--- config.mk ---
export PLATFORM = ihp-sg13g2
export DESIGN_NAME = input_port_buffer_flat
export DESIGN_NICKNAME = d
export VERILOG_FILES = /design/src/rtl/input_port_buffer_if.sv /design/src/rtl/input_port_buffer.sv /design/src/flat_wrapper.sv
export SDC_FILE = /design/constraint.sdc
export NUM_CORES = 1
export LEC_CHECK = 0
export BUFFER_PORTS_ARGS = -buffer_cell sg13g2_buf_2
export CORE_MARGIN = 30
export CORE_UTILIZATION = 59
export DETAILED_ROUTE_END_ITERATION = 7
export PLACE_DENSITY = 0.89
export SLEW_MARGIN = 20
export SYNTH_ARGS = -nofsm -noshare
export SYNTH_HDL_FRONTEND = slang
export SYNTH_SLANG_ARGS = --single-unit
--- constraint.sdc ---
create_clock -name clk -period 1.65 [get_ports clk]
set_clock_uncertainty 0.15 [all_clocks]
set_input_delay 0 -clock clk [delete_from_list [all_inputs] [get_ports clk]]
set_output_delay 0 -clock clk [all_outputs]
set_load 0.02 [all_outputs]
--- src/rtl/input_port_buffer_if.sv ---
// Flit handshake bundle between an upstream link, the input port buffer and the transport stage.
// The slave side is the buffer; the master side is whatever drives flits in and pops them out.
interface input_port_buffer_if;
  logic        in_valid;
  logic        in_ready;
  logic [39:0] in_flit;
  logic        out_valid;
  logic [39:0] out_flit;
  logic [1:0]  route_out;
  logic        out_pop;

  modport master (
    output in_valid, in_flit, out_pop,
    input  in_ready, out_valid, out_flit, route_out
  );

  modport slave (
    input  in_valid, in_flit, out_pop,
    output in_ready, out_valid, out_flit, route_out
  );
endinterface

--- src/rtl/input_port_buffer.sv ---
// Per-port flit FIFO with a one-entry output stage carrying the registered XY route of its flit.
// Flits with out-of-mesh destinations are discarded at stage load and counted.
module input_port_buffer #(
  parameter int DEPTH   = 4,
  parameter int AW      = 2,
  parameter int LOCAL_X = 0,
  parameter int LOCAL_Y = 0,
  parameter int MESH_X  = 4,
  parameter int MESH_Y  = 4
) (
  input  logic                 clk,
  input  logic                 rst_n,
  input_port_buffer_if.slave   port,
  output logic                 err_drop,
  output logic [7:0]           drop_cnt,
  output logic [AW:0]          fifo_count
);

  logic [39:0]   mem [DEPTH];
  logic [AW-1:0] wr_ptr;
  logic [AW-1:0] rd_ptr;

  logic          push;
  logic          stage_pop;
  logic          stage_free;
  logic          fifo_empty;
  logic          fifo_pop;
  logic          fifo_wr;
  logic          bypass;
  logic          cand_vld;
  logic          cand_legal;
  logic [39:0]   cand;
  logic [1:0]    cand_route;

  // rst_n is the active-high reset here, so ready is held low while it is asserted.
  assign fifo_empty    = (fifo_count == '0);
  assign port.in_ready = !rst_n && (fifo_count < (AW+1)'(DEPTH));
  assign push          = port.in_valid & port.in_ready;
  assign stage_pop     = port.out_pop & port.out_valid;
  assign stage_free    = !port.out_valid | stage_pop;
  assign fifo_wr       = push & !bypass;

  always_comb begin
    cand     = '0;
    cand_vld = 1'b0;
    fifo_pop = 1'b0;
    bypass   = 1'b0;
    if (stage_free) begin
      if (!fifo_empty) begin
        cand     = mem[rd_ptr];
        cand_vld = 1'b1;
        fifo_pop = 1'b1;
      end else if (push) begin
        cand     = port.in_flit;
        cand_vld = 1'b1;
        bypass   = 1'b1;
      end
    end
  end

  always_comb begin
    cand_legal = ({1'b0, cand[39:36]} < 5'(MESH_X)) && ({1'b0, cand[35:32]} < 5'(MESH_Y));
    if (cand[39:36] != 4'(LOCAL_X))
      cand_route = 2'b01;
    else if (cand[35:32] != 4'(LOCAL_Y))
      cand_route = 2'b10;
    else
      cand_route = 2'b11;
  end

  // Storage is not reset; pointers and occupancy alone define the content.
  always_ff @(posedge clk) begin
    if (fifo_wr)
      mem[wr_ptr] <= port.in_flit;
  end

  always_ff @(posedge clk or posedge rst_n) begin
    if (rst_n) begin
      wr_ptr         <= '0;
      rd_ptr         <= '0;
      fifo_count     <= '0;
      port.out_valid <= 1'b0;
      port.out_flit  <= '0;
      port.route_out <= 2'b00;
      err_drop       <= 1'b0;
      drop_cnt       <= '0;
    end else begin
      err_drop <= 1'b0;
      if (fifo_wr)
        wr_ptr <= wr_ptr + 1'b1;
      if (fifo_pop)
        rd_ptr <= rd_ptr + 1'b1;
      if (fifo_wr && !fifo_pop)
        fifo_count <= fifo_count + 1'b1;
      else if (!fifo_wr && fifo_pop)
        fifo_count <= fifo_count - 1'b1;

      if (stage_free) begin
        if (cand_vld && cand_legal) begin
          port.out_valid <= 1'b1;
          port.out_flit  <= cand;
          port.route_out <= cand_route;
        end else begin
          port.out_valid <= 1'b0;
          port.route_out <= 2'b00;
        end
      end

      if (cand_vld && !cand_legal) begin
        err_drop <= 1'b1;
        if (drop_cnt != 8'hFF)
          drop_cnt <= drop_cnt + 1'b1;
      end
    end
  end

endmodule

--- src/flat_wrapper.sv ---
// flat-port wrapper written by rule: the top's interface ports become plain ports
module input_port_buffer_flat 
#(
  parameter int DEPTH   = 4,
  parameter int AW      = 2,
  parameter int LOCAL_X = 0,
  parameter int LOCAL_Y = 0,
  parameter int MESH_X  = 4,
  parameter int MESH_Y  = 4
)
  (clk, rst_n, err_drop, drop_cnt, fifo_count, port_in_valid, port_in_flit, port_out_pop, port_in_ready, port_out_valid, port_out_flit, port_route_out);
  input_port_buffer_if port_i ();
  input  logic clk;
  input  logic rst_n;
  output logic err_drop;
  output logic [7:0] drop_cnt;
  output logic [AW:0] fifo_count;
  input wire logic [$bits(port_i.in_valid)-1:0] port_in_valid;
  input wire logic [$bits(port_i.in_flit)-1:0] port_in_flit;
  input wire logic [$bits(port_i.out_pop)-1:0] port_out_pop;
  output wire logic [$bits(port_i.in_ready)-1:0] port_in_ready;
  output wire logic [$bits(port_i.out_valid)-1:0] port_out_valid;
  output wire logic [$bits(port_i.out_flit)-1:0] port_out_flit;
  output wire logic [$bits(port_i.route_out)-1:0] port_route_out;
  assign port_i.in_valid = port_in_valid;
  assign port_i.in_flit = port_in_flit;
  assign port_i.out_pop = port_out_pop;
  assign port_in_ready = port_i.in_ready;
  assign port_out_valid = port_i.out_valid;
  assign port_out_flit = port_i.out_flit;
  assign port_route_out = port_i.route_out;
  input_port_buffer #(.DEPTH(DEPTH), .AW(AW), .LOCAL_X(LOCAL_X), .LOCAL_Y(LOCAL_Y), .MESH_X(MESH_X), .MESH_Y(MESH_Y)) u_core (.clk(clk), .rst_n(rst_n), .port(port_i), .err_drop(err_drop), .drop_cnt(drop_cnt), .fifo_count(fifo_count));
endmodule
# Yosys cells after proc, flatten, opt, wreduce, memory -nomap -nowiden
# Memory sizes are Yosys's and may differ from the RTL's.
# Cells that the tools add are included.
# op_classes
muxes	19
reduce_logical	18
order_cmp	3
eq_ne	1
bitwise	4
add_sub_neg	5
# ops
operator	n
40-bit 2-to-1 mux	3
1-bit 2-to-1 mux	12
8-bit by 1-bit adder with 8-bit output, second input constant	1
4-bit by 3-bit less-than comparator with 1-bit output, second input constant	2
8-bit inequality test, second input constant	1
4-bit nonzero test	2
1-bit logical AND	6
1-bit logical NOT	6
3-bit 2-to-1 mux	2
2-bit by 1-bit adder with 2-bit output, second input constant	2
2-bit 2-to-1 mux	2
2-bit AND reduction	2
3-bit by 1-bit adder with 3-bit output, second input constant	1
1-bit bitwise AND	3
3-bit logical NOT	1
3-bit less-than comparator, second input constant	1
3-bit by 1-bit subtractor with 3-bit output, second input constant	1
2-bit nonzero test	1
1-bit OR	1
# totals
n_memories	1
mem_bits_rw	160
in_bits	44
out_inout_bits	56
ff_bits	59
word_cells	59
# memory_table
memory	depth	width	read_ports	rd_clocked_by_memory_dff	write_ports	line	text
u_core.mem	4	40	1	0	1	input_port_buffer.sv:19	logic [39:0] mem [DEPTH];

# Logic depth before layout (Yosys ltp)
# Gate-level depths: netlist of the first run.
# depth
depth_word	12
depth_mapped	9
ltp_nobuf	5

# Least setup slack after synthesis of the first run
# OpenSTA, ideal clock, no wires.
# synth_path
path_kind	reg-to-reg
from	reg u_core.fifo_count[2]
to	reg, netlist name u_core.port.out_flit[32]
stages_incl_launch_ff	9
path_slack_ns	0.241
path_buffers	4
required_time_ns	1.378
synth_period_minus_slack_ns	1.409
arrival_time_ns	1.137
setup_time_ns	0.122
cell_sequence	dfrbpq_1 > buf_4 > or3_1 > buf_4 > buf_8 > a21o_1 > a221oi_1 > buf_2 > mux2_1
# synth_between
elab_chain_cells	10
elab_cells_between_ends	15
classes_between	order compare: 3; mux: 6; bitwise: 1; reduce/logical: 5
# synth_rtl
item	line	text
start: declaration	input_port_buffer.sv:16	output logic [AW:0] fifo_count
start signal: assignment	input_port_buffer.sv:94	fifo_count <= fifo_count + 1'b1;
start signal: assignment	input_port_buffer.sv:96	fifo_count <= fifo_count - 1'b1;
3-bit less-than comparator	input_port_buffer.sv:37	assign port.in_ready = !rst_n && (fifo_count < (AW+1)'(DEPTH));
1-bit logical AND	input_port_buffer.sv:37	
1-bit bitwise AND	input_port_buffer.sv:38	assign push = port.in_valid & port.in_ready;
40-bit 2-to-1 mux	input_port_buffer.sv:53	end else if (push) begin
40-bit 2-to-1 mux	input_port_buffer.sv:49	if (!fifo_empty) begin
40-bit 2-to-1 mux	input_port_buffer.sv:48	if (stage_free) begin
4-bit by 3-bit less-than comparator with 1-bit output	input_port_buffer.sv:62	cand_legal = ({1'b0, cand[39:36]} < 5'(MESH_X)) && ({1'b0, cand[35:32]} < 5'(MESH_Y));
1-bit logical AND	input_port_buffer.sv:62	
1-bit logical AND	input_port_buffer.sv:99	if (cand_vld && cand_legal) begin
2-bit AND reduction (no line)	--	
# Parallel ways exist; a longest one is shown, timed or not.
# A chain may end at the register's enable or synchronous reset.

# Worst setup path in the final report of the first run
# layout_path
from	reg u_core.fifo_count[2]
to	mem u_core.mem[1][37]
# layout_between
elab_chain_cells	10
elab_cells_between_ends	11
classes_between	order compare: 1; mux: 5; bitwise: 2; reduce/logical: 3
# layout_rtl
item	line	text
3-bit less-than comparator	input_port_buffer.sv:37	
1-bit logical AND	input_port_buffer.sv:37	
1-bit bitwise AND	input_port_buffer.sv:38	
1-bit 2-to-1 mux	input_port_buffer.sv:53	
1-bit 2-to-1 mux	input_port_buffer.sv:49	
1-bit 2-to-1 mux	input_port_buffer.sv:48	
1-bit logical NOT	input_port_buffer.sv:41	assign fifo_wr = push & !bypass;
1-bit bitwise AND (*)	input_port_buffer.sv:41	
1-bit 2-to-1 mux (*)	input_port_buffer.sv:73	if (fifo_wr)
1-bit 2-to-1 mux (not written as such) (*)	input_port_buffer.sv:74	mem[wr_ptr] <= port.in_flit;
end: declaration	input_port_buffer.sv:19	
# Every way passes the cells marked *; elsewhere a longest branch is shown, timed or not.

==> results of run 1 <==
-- registers in the layout, summed over array words and instances, names as in the netlist --
register               count
u_core.drop_cnt            8
u_core.mem               160
u_core.port.out_valid      1
u_core.fifo_count          3
u_core.wr_ptr              2
u_core.port.route_out      2
u_core.err_drop            1
u_core.port.out_flit      40
u_core.rd_ptr              2
-- path summary, 6_finish.rpt --
kind                       cells after the start                startpoint                  endpoint  slack, ns
max in group asynchronous                      5                     rst_n  u_core.port.out_flit[23]       0.46
hold reg to reg                                1  u_core.port.out_flit[38]  u_core.port.out_flit[38]       0.12
hold / removal                                 1  u_core.port.out_flit[38]  u_core.port.out_flit[38]       0.12
min in group asynchronous                      3                     rst_n      u_core.fifo_count[2]       0.39
setup reg to reg                               7      u_core.fifo_count[2]         u_core.mem[1][37]       0.08
setup / recovery                               7      u_core.fifo_count[2]         u_core.mem[1][37]       0.08
-- where the power goes --
group	total [mW]	switching (mW)	internal [mW]
logic	6.79	3.04	3.75
clock network	4.23	1.47	2.76
registers	11.8	0.985	10.8
total	22.8	5.50	17.3
-- kinds of logic (layout without fill, tap and decap cells) --
family	after synthesis	in the layout	synth area share
flops	219	219	0.586
mux	211	211	0.246
simple gates	107	107	0.0534
buf+inv	93	308	0.0571
compound gates	92	92	0.0510
xor+xnor	8	8	0.00634
other cells	1	160	0.000396
-- metal layers --
layer,up-vias,routed length (µm)
Metal1,3419,-
Metal2,3010,19100
Metal4,0,910
Metal5,-,0
Metal3,132,14200
-- repair_timing --
action,CTS,global route
setup buffers,0,3
gates resized for setup,0,8
endpoints found under the setup margin,0,23
hold buffers,44,0
endpoints found under the hold margin,206,0
-- Yosys cell counts, types with 3 or more instances --
master           instances  area [µm²]
sg13g2_dfrbpq_1        219       10700
sg13g2_mux4_1           34        1300
sg13g2_buf_8            17         401
sg13g2_a21o_1            3        38.1
sg13g2_nand4_1           7        76.2
sg13g2_buf_4             9         131
sg13g2_nand2_1          11        79.8
sg13g2_o21ai_1          39         354
sg13g2_or2_1             4        36.3
sg13g2_buf_1            10        72.6
sg13g2_nand2b_1         37         336
sg13g2_a221oi_1          3        43.5
sg13g2_xnor2_1           8         116
sg13g2_nor2_1           18         131
sg13g2_nor3_1            3        27.2
sg13g2_mux2_1          177        3210
sg13g2_a21oi_1          10        90.7
sg13g2_inv_1            38         207
sg13g2_a22oi_1          35         380
sg13g2_and2_1            7        63.5
sg13g2_nand3_1           6        54.4
sg13g2_buf_2            17         154
-- through the flow --
| step | setup slack, ns | instance area [µm²] |
|---|---|---|
| global route | 0.00338 | 22600 |
| detailed placement | 0.0332 | 20400 |
| CTS | 0.0154 | 22500 |
| floorplan | 0.241 | 19500 |
| global placement | 0.0986 | 20400 |
| finish | 0.0807 | 22600 |
-- critical path, delay by kind of cell (launching register included) --
family | cells | cell delay [ns]
simple gates | 3 | 0.53
buf+inv | 3 | 0.39
mux | 1 | 0.16
flops | 1 | 0.21
-- cells in the final DEF, fill, tap and decap left out, types with 7 or more instances in the layout --
| cell type | instances |
|---|---|
| sg13g2_buf_2 | 138 |
| sg13g2_and2_1 | 7 |
| sg13g2_a21oi_1 | 10 |
| sg13g2_a22oi_1 | 35 |
| sg13g2_dfrbpq_1 | 219 |
| sg13g2_nand2_1 | 11 |
| sg13g2_buf_8 | 11 |
| sg13g2_nand2b_1 | 37 |
| sg13g2_buf_1 | 43 |
| sg13g2_nor2_1 | 18 |
| sg13g2_inv_1 | 38 |
| sg13g2_mux4_1 | 34 |
| sg13g2_dlygate4sd3_1 | 44 |
| sg13g2_buf_16 | 29 |
| sg13g2_xnor2_1 | 8 |
| sg13g2_o21ai_1 | 39 |
| sg13g2_tiehi | 160 |
| sg13g2_nand4_1 | 7 |
| sg13g2_mux2_1 | 177 |
-- layout make-up --
class                   instances  area (µm²)  area share
flip-flops and latches        219       10700       0.475
multi-input cells             418        6550       0.290
repair buffers                235        2480       0.110
clock buffers                  34        1430      0.0634
tie cells                     160        1160      0.0514
inverters                      39         241      0.0107
==> flow_summary.rst, run 1 <==
.. list-table::
   :header-rows: 1

   * - Metric
     - Value
   * - Required @ worst endpoint
     - ~1.7 ns
   * - Share of layout cells above drive strength 1
     - 0.176
   * - Number of vias after detailed routing
     - 6561
   * - Number of different library cells in the post-synthesis netlist
     - 34
   * - Min cycle time layout
     - 1.57 ns
   * - Number of core rows
     - 46
   * - Max-capacitance violation count
     - 0
   * - Total power of the final layout
     - ~23 mW
   * - Clock transition at the registers of the reported paths
     - 0.03 ns
   * - Final core utilization
     - 0.740
   * - Busiest layer in global routing
     - Metal2
   * - Unrepaired setup endpoints after global routing
     - no
   * - Routing usage on Metal3
     - 0.120
   * - Root Buffer Master
     - sg13g2_buf_8
   * - Sort of element at the end of the critical path
     - flop
   * - Synthesized flop and latch total
     - 219
   * - # placed instances
     - 1024
   * - # port buffers
     - slightly below 100
   * - Metal4 Resource Use GR
     - 0.00236
   * - Count of clock tree sinks
     - 219
   * - Final Hold Slack
     - approximately 0.12 ns
   * - Power per Cell Area
     - between 1000 and 1500 nW/µm²
   * - Peak Freq
     - approximately 640 MHz
   * - Slew margin rel.
     - 0.886
   * - Crit Path Category
     - reg -> reg
   * - Clock tree from TritonCTS
     - done
   * - Static leakage
     - 695 nW
   * - Starting density of the core
     - 0.600
   * - Vias/cell
     - between 5 and 6
   * - Number of fillers in the final layout
     - 1157
   * - Die height
     - 236 µm
   * - Data arrival, critical path
     - about 1.6 ns
   * - Maximum buffer depth of the clock tree
     - 3
   * - DRT antenna net count
     - 0
   * - Top-Level Pins
     - 100
   * - Wire length after detailed routing
     - 34200 µm
   * - Cell Area, Synth
     - between 15000 and 20000 µm²
   * - Wire length of the first global-routing pass
     - 52300 µm
   * - Total number of H-tree levels
     - 2
   * - Overall die width
     - ~240 µm
   * - Synthesized netlist cell count
     - approximately 730
   * - Share of the clock period used by the worst path after layout
     - 0.951
   * - Worst-margin pin slew
     - 0.286 ns
   * - Weighted congestion reported at the end of routability-driven placement
     - 0.527
   * - First DRT Iteration DRCs
     - 338
   * - Highest fanout seen on the critical path
     - 6
   * - Final setup vio count
     - 0
   * - Number of global-route vias before repair
     - 7107
   * - Run status
     - complete, no violations
   * - Most used DFF post-synth
     - sg13g2_dfrbpq_1
   * - Floorplan die area
     - 55800 µm²
   * - Maximum number of pins on one net before global-route repair
     - 9
   * - Total Nets Final
     - 1150
   * - Metal2 Usage GRT
     - 0.211
   * - # diodes
     - 0
   * - Number of max-fanout violations in the final report
     - 0
   * - Final Slew Violations
     - 0
   * - Accumulated negative setup slack
     - 0 ns
   * - Core box area
     - 30500 µm²
   * - Number of antenna violations at the first check in global routing
     - 0
   * - Category of the worst setup path launch point
     - flop
   * - Register area share after synthesis
     - 0.586
   * - Peak VDD IR
     - about 12 mV
   * - Non-filler instance count after layout
     - 1105
   * - Worst min-delay path category
     - reg -> reg
   * - Total half-perimeter wirelength after legalization and detailed placement
     - 25300 µm
   * - Ys Warns
     - 1
   * - CTS buffer count
     - 33
   * - Area delta synth->final
     - 23.3%
   * - Series of cell instances along the critical path
     - buf_1 > nor2_2 > nand3_1 > or2_1 > buf_4 > buf_2 > mux2_1
   * - Drt pass-1 iters
     - 4
   * - Cell at the slowest stage of the critical path
     - sg13g2_dfrbpq_1
   * - Tot GR Track Use
     - 0.0809
   * - Tapcells inserted
     - 0
   * - GRT overflow
     - 0
   * - Remaining routing DRC violations
     - 0
   * - Average footprint of a synthesized cell
     - 25.1 µm²
   * - Wirelength per Cell
     - slightly above 30 µm
   * - Clock latency at the later pin of the worst-skew pair
     - 0.30 ns
   * - CP max stage delay
     - 0.21 ns
   * - Final Hold Vio Count
     - 0
No activity file was read; power rests on OpenSTA's default activity.
==> run 2: changes to the inputs <==
--- a/config.mk
+++ b/config.mk
@@ -8,6 +8,8 @@
 export BUFFER_PORTS_ARGS = -buffer_cell sg13g2_buf_2
 export CORE_MARGIN = 30
 export CORE_UTILIZATION = 59
+export CTS_BUF_LIST = sg13g2_buf_4 sg13g2_buf_8 sg13g2_buf_16
+export CTS_CLUSTER_SIZE = 5
 export DETAILED_ROUTE_END_ITERATION = 7
 export PLACE_DENSITY = 0.89
 export SLEW_MARGIN = 20
==> flow_summary.rst, run 2 (synthesized netlist as in run 1, its figures left out) <==
.. list-table::
   :header-rows: 1

   * - Metric
     - Value
   * - Run status
     - complete, no violations
   * - Category of the worst setup path launch point
     - flop
   * - Worst min-delay path category
     - reg -> reg
   * - Core box area
     - a little over 30000 µm²
   * - Tot GR Track Use
     - 0.0886
   * - Die height
     - 236 µm
   * - Final Hold Vio Count
     - 0
   * - Clock transition at the registers of the reported paths
     - ~0.020 ns
   * - Peak Freq
     - between 600 and 700 MHz
   * - # diodes
     - 0
   * - Most frequent cells in the layout
     - sg13g2_dfrbpq_1, sg13g2_mux2_1, sg13g2_tiehi
   * - Remaining routing DRC violations
     - 0
   * - Count of clock tree sinks
     - 219
   * - Drt pass-1 iters
     - 4
   * - Vias/cell
     - approximately 6.2
   * - Largest registers in the final layout
     - u_core.mem x160, u_core.port.out_flit x40, u_core.drop_cnt x8
   * - Tapcells inserted
     - 0
   * - Worst-margin pin slew
     - 0.292 ns
   * - FF-to-FF End
     - u_core.port.out_flit[37]
   * - Number of core rows
     - 46
   * - Share of the clock period used by the worst path after layout
     - 0.956
   * - Number of vias after detailed routing
     - 6943
   * - Total half-perimeter wirelength after legalization and detailed placement
     - around 25000 µm
   * - DRT antenna net count
     - 0
   * - Total number of H-tree levels
     - 3
   * - Most common cell after layout, fill and taps aside
     - sg13g2_dfrbpq_1
   * - Peak VDD IR
     - roughly 17 mV
   * - Wire length after detailed routing
     - 37300 µm
   * - Max-capacitance violation count
     - 0
   * - Overall die width
     - ~240 µm
   * - Power per Cell Area
     - 1070 nW/µm²
   * - Slack of the worst reg-to-reg path
     - 0.07 ns
   * - Number of max-fanout violations in the final report
     - 0
   * - Floorplan die area
     - 55800 µm²
   * - Data arrival, critical path
     - approximately 1.6 ns
   * - Accumulated negative setup slack
     - 0 ns
   * - Final setup vio count
     - 0
   * - Slew margin rel.
     - 0.883
   * - Top-Level Pins
     - 100
   * - Non-filler instance count after layout
     - between 1000 and 1500
   * - # port buffers
     - 99
   * - Unrepaired setup endpoints after global routing
     - no
   * - Static leakage
     - 672 nW
   * - Number of fillers in the final layout
     - 1039
   * - Highest fanout seen on the critical path
     - 8
   * - Launch point of the worst reg-to-reg path
     - u_core.rd_ptr[1]
   * - Clock tree from TritonCTS
     - done
   * - GRT overflow
     - 0
   * - First DRT Iteration DRCs
     - 415
   * - Root Buffer Master
     - sg13g2_buf_8
   * - Final Slew Violations
     - 0
   * - Maximum number of pins on one net before global-route repair
     - 9
   * - Number of global-route vias before repair
     - 7413
   * - # placed instances
     - 1024
   * - Register with the most flip-flops
     - u_core.mem
   * - Wire length of the first global-routing pass
     - between 50000 and 60000 µm
   * - Flip-flop count of the largest register, all copies and words added
     - 160
   * - Number of antenna violations at the first check in global routing
     - 0
   * - Weighted congestion reported at the end of routability-driven placement
     - 0.527
   * - Sort of element at the end of the critical path
     - flop
   * - Area delta synth->final
     - 28.6%
   * - Wirelength per Cell
     - 33.0 µm
   * - CP Launch Point
     - u_core.rd_ptr[1]
   * - Min cycle time layout
     - about 1.6 ns
   * - CTS buffer count
     - 53
   * - End point of the critical path
     - u_core.port.out_flit[37]
   * - Required @ worst endpoint
     - 1.69 ns
   * - Count of cells along the worst register-to-register path
     - 6
   * - Clock latency at the later pin of the worst-skew pair
     - about 0.31 ns
   * - Maximum buffer depth of the clock tree
     - 3
   * - Share of layout cells above drive strength 1
     - 0.195
   * - Starting density of the core
     - 0.600
   * - Crit Path Category
     - reg -> reg
   * - Total Nets Final
     - roughly 1200
run 2: how the worst min path moves through the flow:
stage,startpoint,cells past startpoint,end,slack (ns)
after floorplan,rst_n,1,port_in_ready,-0.09
after global placement,rst_n,3,port_in_ready,0.05
after detailed placement,rst_n,3,port_in_ready,0.04
after CTS,port_in_flit[24],3,u_core.mem[0][24],0.11
after global routing,port_in_flit[21],3,u_core.mem[0][21],0.12
final,u_core.port.out_flit[38],1,u_core.port.out_flit[38],0.12
run 2: power by group:
group          internal [mW]  switching, mW
sequential              10.8           1.04
clock                   4.59           1.89
combinational           3.74           3.21
run 2: timing repair:
action,4_1_cts,5_1_grt
setup buffers,0,2
hold endpoints to repair,208,0
gates resized for setup,0,11
hold buffers,44,0
setup endpoints to repair,0,37
run 2: cell type report:
type / instances / area, µm² / share of cell area
Multi-Input combinational cell: 418 / 6550 / 0.278
Sequential cell: 219 / 10700 / 0.456
Clock buffer: 57 / 2390 / 0.101
Timing Repair Buffer: 234 / 2480 / 0.105
Inverter: 39 / 241 / 0.0102
Tie cell: 160 / 1160 / 0.0493
Clock inverter: 1 / 5.44 / 0.000231
run 2: critical path, stage by stage (launching register included):
cell	delay [ns]
sg13g2_dfrbpq_2	0.25
sg13g2_inv_16	0.05
sg13g2_mux4_1	0.22
sg13g2_nand3_1	0.18
sg13g2_a221oi_1	0.20
sg13g2_buf_1	0.19
sg13g2_mux2_1	0.21
run 2: metrics by stage:
| step | utilization | power, mW | hold slack, ns | cell area [µm²] | setup slack (ns) |
|---|---|---|---|---|---|
| detailed placement | 0.668 | 18.5 | 0.0448 | 20400 | 0.0332 |
| floorplan | - | 16.7 | -0.0942 | 19500 | 0.241 |
| global placement | 0.668 | 18.2 | 0.0474 | 20400 | 0.0986 |
| finish | 0.771 | 25.3 | 0.119 | 23600 | 0.0718 |
| CTS | 0.770 | 25.1 | 0.111 | 23500 | 0.00597 |
| global route | 0.771 | 26.2 | 0.118 | 23600 | 0.0249 |
run 2: per-layer routing:
| metal | routed length, µm | vias to the layer above | track usage |
|---|---|---|---|
| Metal3 | 15200 | 216 | 0.127 |
| Metal4 | 1480 | 0 | 0.00268 |
| Metal1 | - | 3464 | - |
| Metal2 | 20600 | 3263 | 0.237 |
| Metal5 | 0 | - | 0 |
==> run 3: changes to the inputs <==
--- a/config.mk
+++ b/config.mk
@@ -12,7 +12,9 @@
 export CTS_CLUSTER_SIZE = 5
 export DETAILED_ROUTE_END_ITERATION = 7
 export PLACE_DENSITY = 0.89
+export RECOVER_POWER = 50
 export SLEW_MARGIN = 20
 export SYNTH_ARGS = -nofsm -noshare
 export SYNTH_HDL_FRONTEND = slang
 export SYNTH_SLANG_ARGS = --single-unit
+export TNS_END_PERCENT = 20
==> flow_summary.rst, run 3 (synthesized netlist as in run 1, its figures left out) <==
.. list-table::
   :header-rows: 1

   * - Metric
     - Value
   * - Total number of H-tree levels
     - 3
   * - Tapcells inserted
     - 0
   * - Tot GR Track Use
     - 0.0886
   * - Die height
     - 236 µm
   * - Total power of the final layout
     - about 25 mW
   * - Final setup vio count
     - 0
   * - Power share of the combinational group
     - 0.275
   * - Most common cell after layout, fill and taps aside
     - sg13g2_dfrbpq_1
   * - Sequential fraction of design power
     - 0.468
   * - Data arrival, critical path
     - 1.62 ns
   * - CTS buffer count
     - 53
   * - Number of antenna violations at the first check in global routing
     - 0
   * - DRT antenna net count
     - 0
   * - Flip-flop count of the largest register, all copies and words added
     - between 150 and 200
   * - Run status
     - complete, no violations
   * - Vias/cell
     - a little over 6
   * - Maximum number of pins on one net before global-route repair
     - 9
   * - Slew margin rel.
     - 0.885
   * - Number of core rows
     - between 40 and 50
   * - Number of max-fanout violations in the final report
     - 0
   * - Final Hold Slack
     - 0.119 ns
   * - Total half-perimeter wirelength after legalization and detailed placement
     - 25300 µm
   * - Switching share of total power
     - 0.243
   * - Final Hold Vio Count
     - 0
   * - Clock latency at the later pin of the worst-skew pair
     - 0.31 ns
   * - Launch point of the worst reg-to-reg path
     - u_core.fifo_count[2]
   * - Drt pass-1 iters
     - 5
   * - Share of layout cells above drive strength 1
     - 0.194
   * - Unrepaired setup endpoints after global routing
     - yes
   * - Wirelength per Cell
     - 33.1 µm
   * - Overall die width
     - 236 µm
   * - Final Slew Violations
     - 0
   * - Area delta synth->final
     - 28.5%
   * - Share of the clock period used by the worst path after layout
     - 0.964
   * - Peak VDD IR
     - 17.2 mV
   * - Wire length after detailed routing
     - 37300 µm
   * - Relative contribution of the clock network to total power
     - 0.256
   * - Required @ worst endpoint
     - roughly 1.7 ns
   * - Count of clock tree sinks
     - 219
   * - Net switching power
     - 6.15 mW
   * - Clock tree from TritonCTS
     - done
   * - Power per Cell Area
     - 1070 nW/µm²
   * - Worst min-delay path category
     - reg -> reg
   * - Register with the most flip-flops
     - u_core.mem
   * - GRT overflow
     - 0
   * - Number of vias after detailed routing
     - between 6000 and 7000
   * - Peak Freq
     - 629 MHz
   * - First DRT Iteration DRCs
     - 388
   * - Highest fanout seen on the critical path
     - 7
   * - # port buffers
     - a little under 100
   * - Largest registers in the final layout
     - u_core.mem x160, u_core.port.out_flit x40, u_core.drop_cnt x8
   * - Wire length of the first global-routing pass
     - 56400 µm
   * - Maximum buffer depth of the clock tree
     - 3
   * - Number of global-route vias before repair
     - 7413
   * - Total Nets Final
     - 1167
   * - CP Launch Point
     - u_core.fifo_count[2]
   * - Worst-margin pin slew
     - 0.288 ns
   * - Sort of element at the end of the critical path
     - flop
   * - Top-Level Pins
     - 100
   * - Crit Path Category
     - reg -> reg
   * - Min cycle time layout
     - 1.59 ns
   * - Final core utilization
     - 0.771
   * - Root Buffer Master
     - sg13g2_buf_8
   * - Static leakage
     - around 670 nW
   * - Starting density of the core
     - 0.600
   * - Most frequent cells in the layout
     - sg13g2_dfrbpq_1, sg13g2_mux2_1, sg13g2_tiehi
   * - Max-capacitance violation count
     - 0
   * - Weighted congestion reported at the end of routability-driven placement
     - approximately 0.53
   * - Category of the worst setup path launch point
     - flop
   * - # diodes
     - 0
   * - Hold path startpoint
     - u_core.port.out_flit[38]
   * - Total internal power
     - 19.1 mW
   * - Remaining routing DRC violations
     - 0
   * - Core box area
     - 30500 µm²
   * - Floorplan die area
     - 55800 µm²
   * - Clock transition at the registers of the reported paths
     - approximately 0.020 ns
## run 3: cell count changes in the layout (fill, tap and decap cells not counted)
cell,delta
sg13g2_dfrbpq_2,-1
sg13g2_dfrbpq_1,+1
sg13g2_buf_4,+2
sg13g2_buf_1,-2
sg13g2_buf_2,-2
## run 3: timing repair
action                                 in CTS  in global routing
resized for setup                           0                 12
endpoints found under the hold margin     208                  0
setup endpoints to repair                   0                 37
hold buffers                               44                  0
setup buffers                               0                  0
## run 3: final cells by class
class,count,area [µm²]
multi-input cells,418,6550
inverters,39,241
tie cells,160,1160
fillers,1037,7000
clock buffers,57,2390
repair buffers,232,2470
flip-flops and latches,219,10700
clock inverters,1,5.44
## run 3: through the flow
step / setup slack, ns / instance area, µm² / setup TNS [ns] / cells
after floorplan: 0.241 / 19500 / 0 / 890
after global placement: 0.0986 / 20400 / 0 / 1024
after detailed placement: 0.0332 / 20400 / 0 / 1024
after CTS: 0.00597 / 23500 / 0 / 1126
after global routing: -0.00550 / 23500 / -0.00550 / 1126
final: 0.0592 / 23500 / 0 / 1126
## run 3: final timing paths
kind	cells after the start	slack, ns	endpoint
setup reg to reg	7	0.06	u_core.mem[1][4]
hold / removal	1	0.12	u_core.port.out_flit[38]
min in group asynchronous	3	0.40	u_core.fifo_count[2]
max in group asynchronous	5	0.46	u_core.port.out_flit[29]
setup / recovery	7	0.06	u_core.mem[1][4]
hold reg to reg	1	0.12	u_core.port.out_flit[38]
## run 3: power by group through the flow
| stage | combinational [mW] | sequential, mW | clock (mW) |
|---|---|---|---|
| after detailed placement | 6.65 | 11.8 | 0 |
| final | 6.96 | 11.8 | 6.48 |
| after floorplan | 4.98 | 11.7 | 0 |
| after global placement | 6.43 | 11.7 | 0 |
| after CTS | 6.81 | 11.8 | 6.47 |
| after global routing | 7.44 | 12.0 | 6.70 |
## run 3: routing by layer
layer | part of all wire | routed length [µm] | global-route usage
Metal2 | 0.55 | 20500 | 0.237
Metal3 | 0.41 | 15300 | 0.127
Metal4 | 0.040 | 1490 | 0.00268
Metal5 | 0.00043 | 16 | 0
## run 3: worst max-delay path, cell delays in order, from the launching register on
cell             delay, ns
sg13g2_dfrbpq_1       0.21
sg13g2_buf_2          0.13
sg13g2_nor2_2         0.19
sg13g2_nand3_1        0.17
sg13g2_or2_1          0.17
sg13g2_buf_8          0.10
sg13g2_buf_2          0.14
sg13g2_mux2_1         0.20
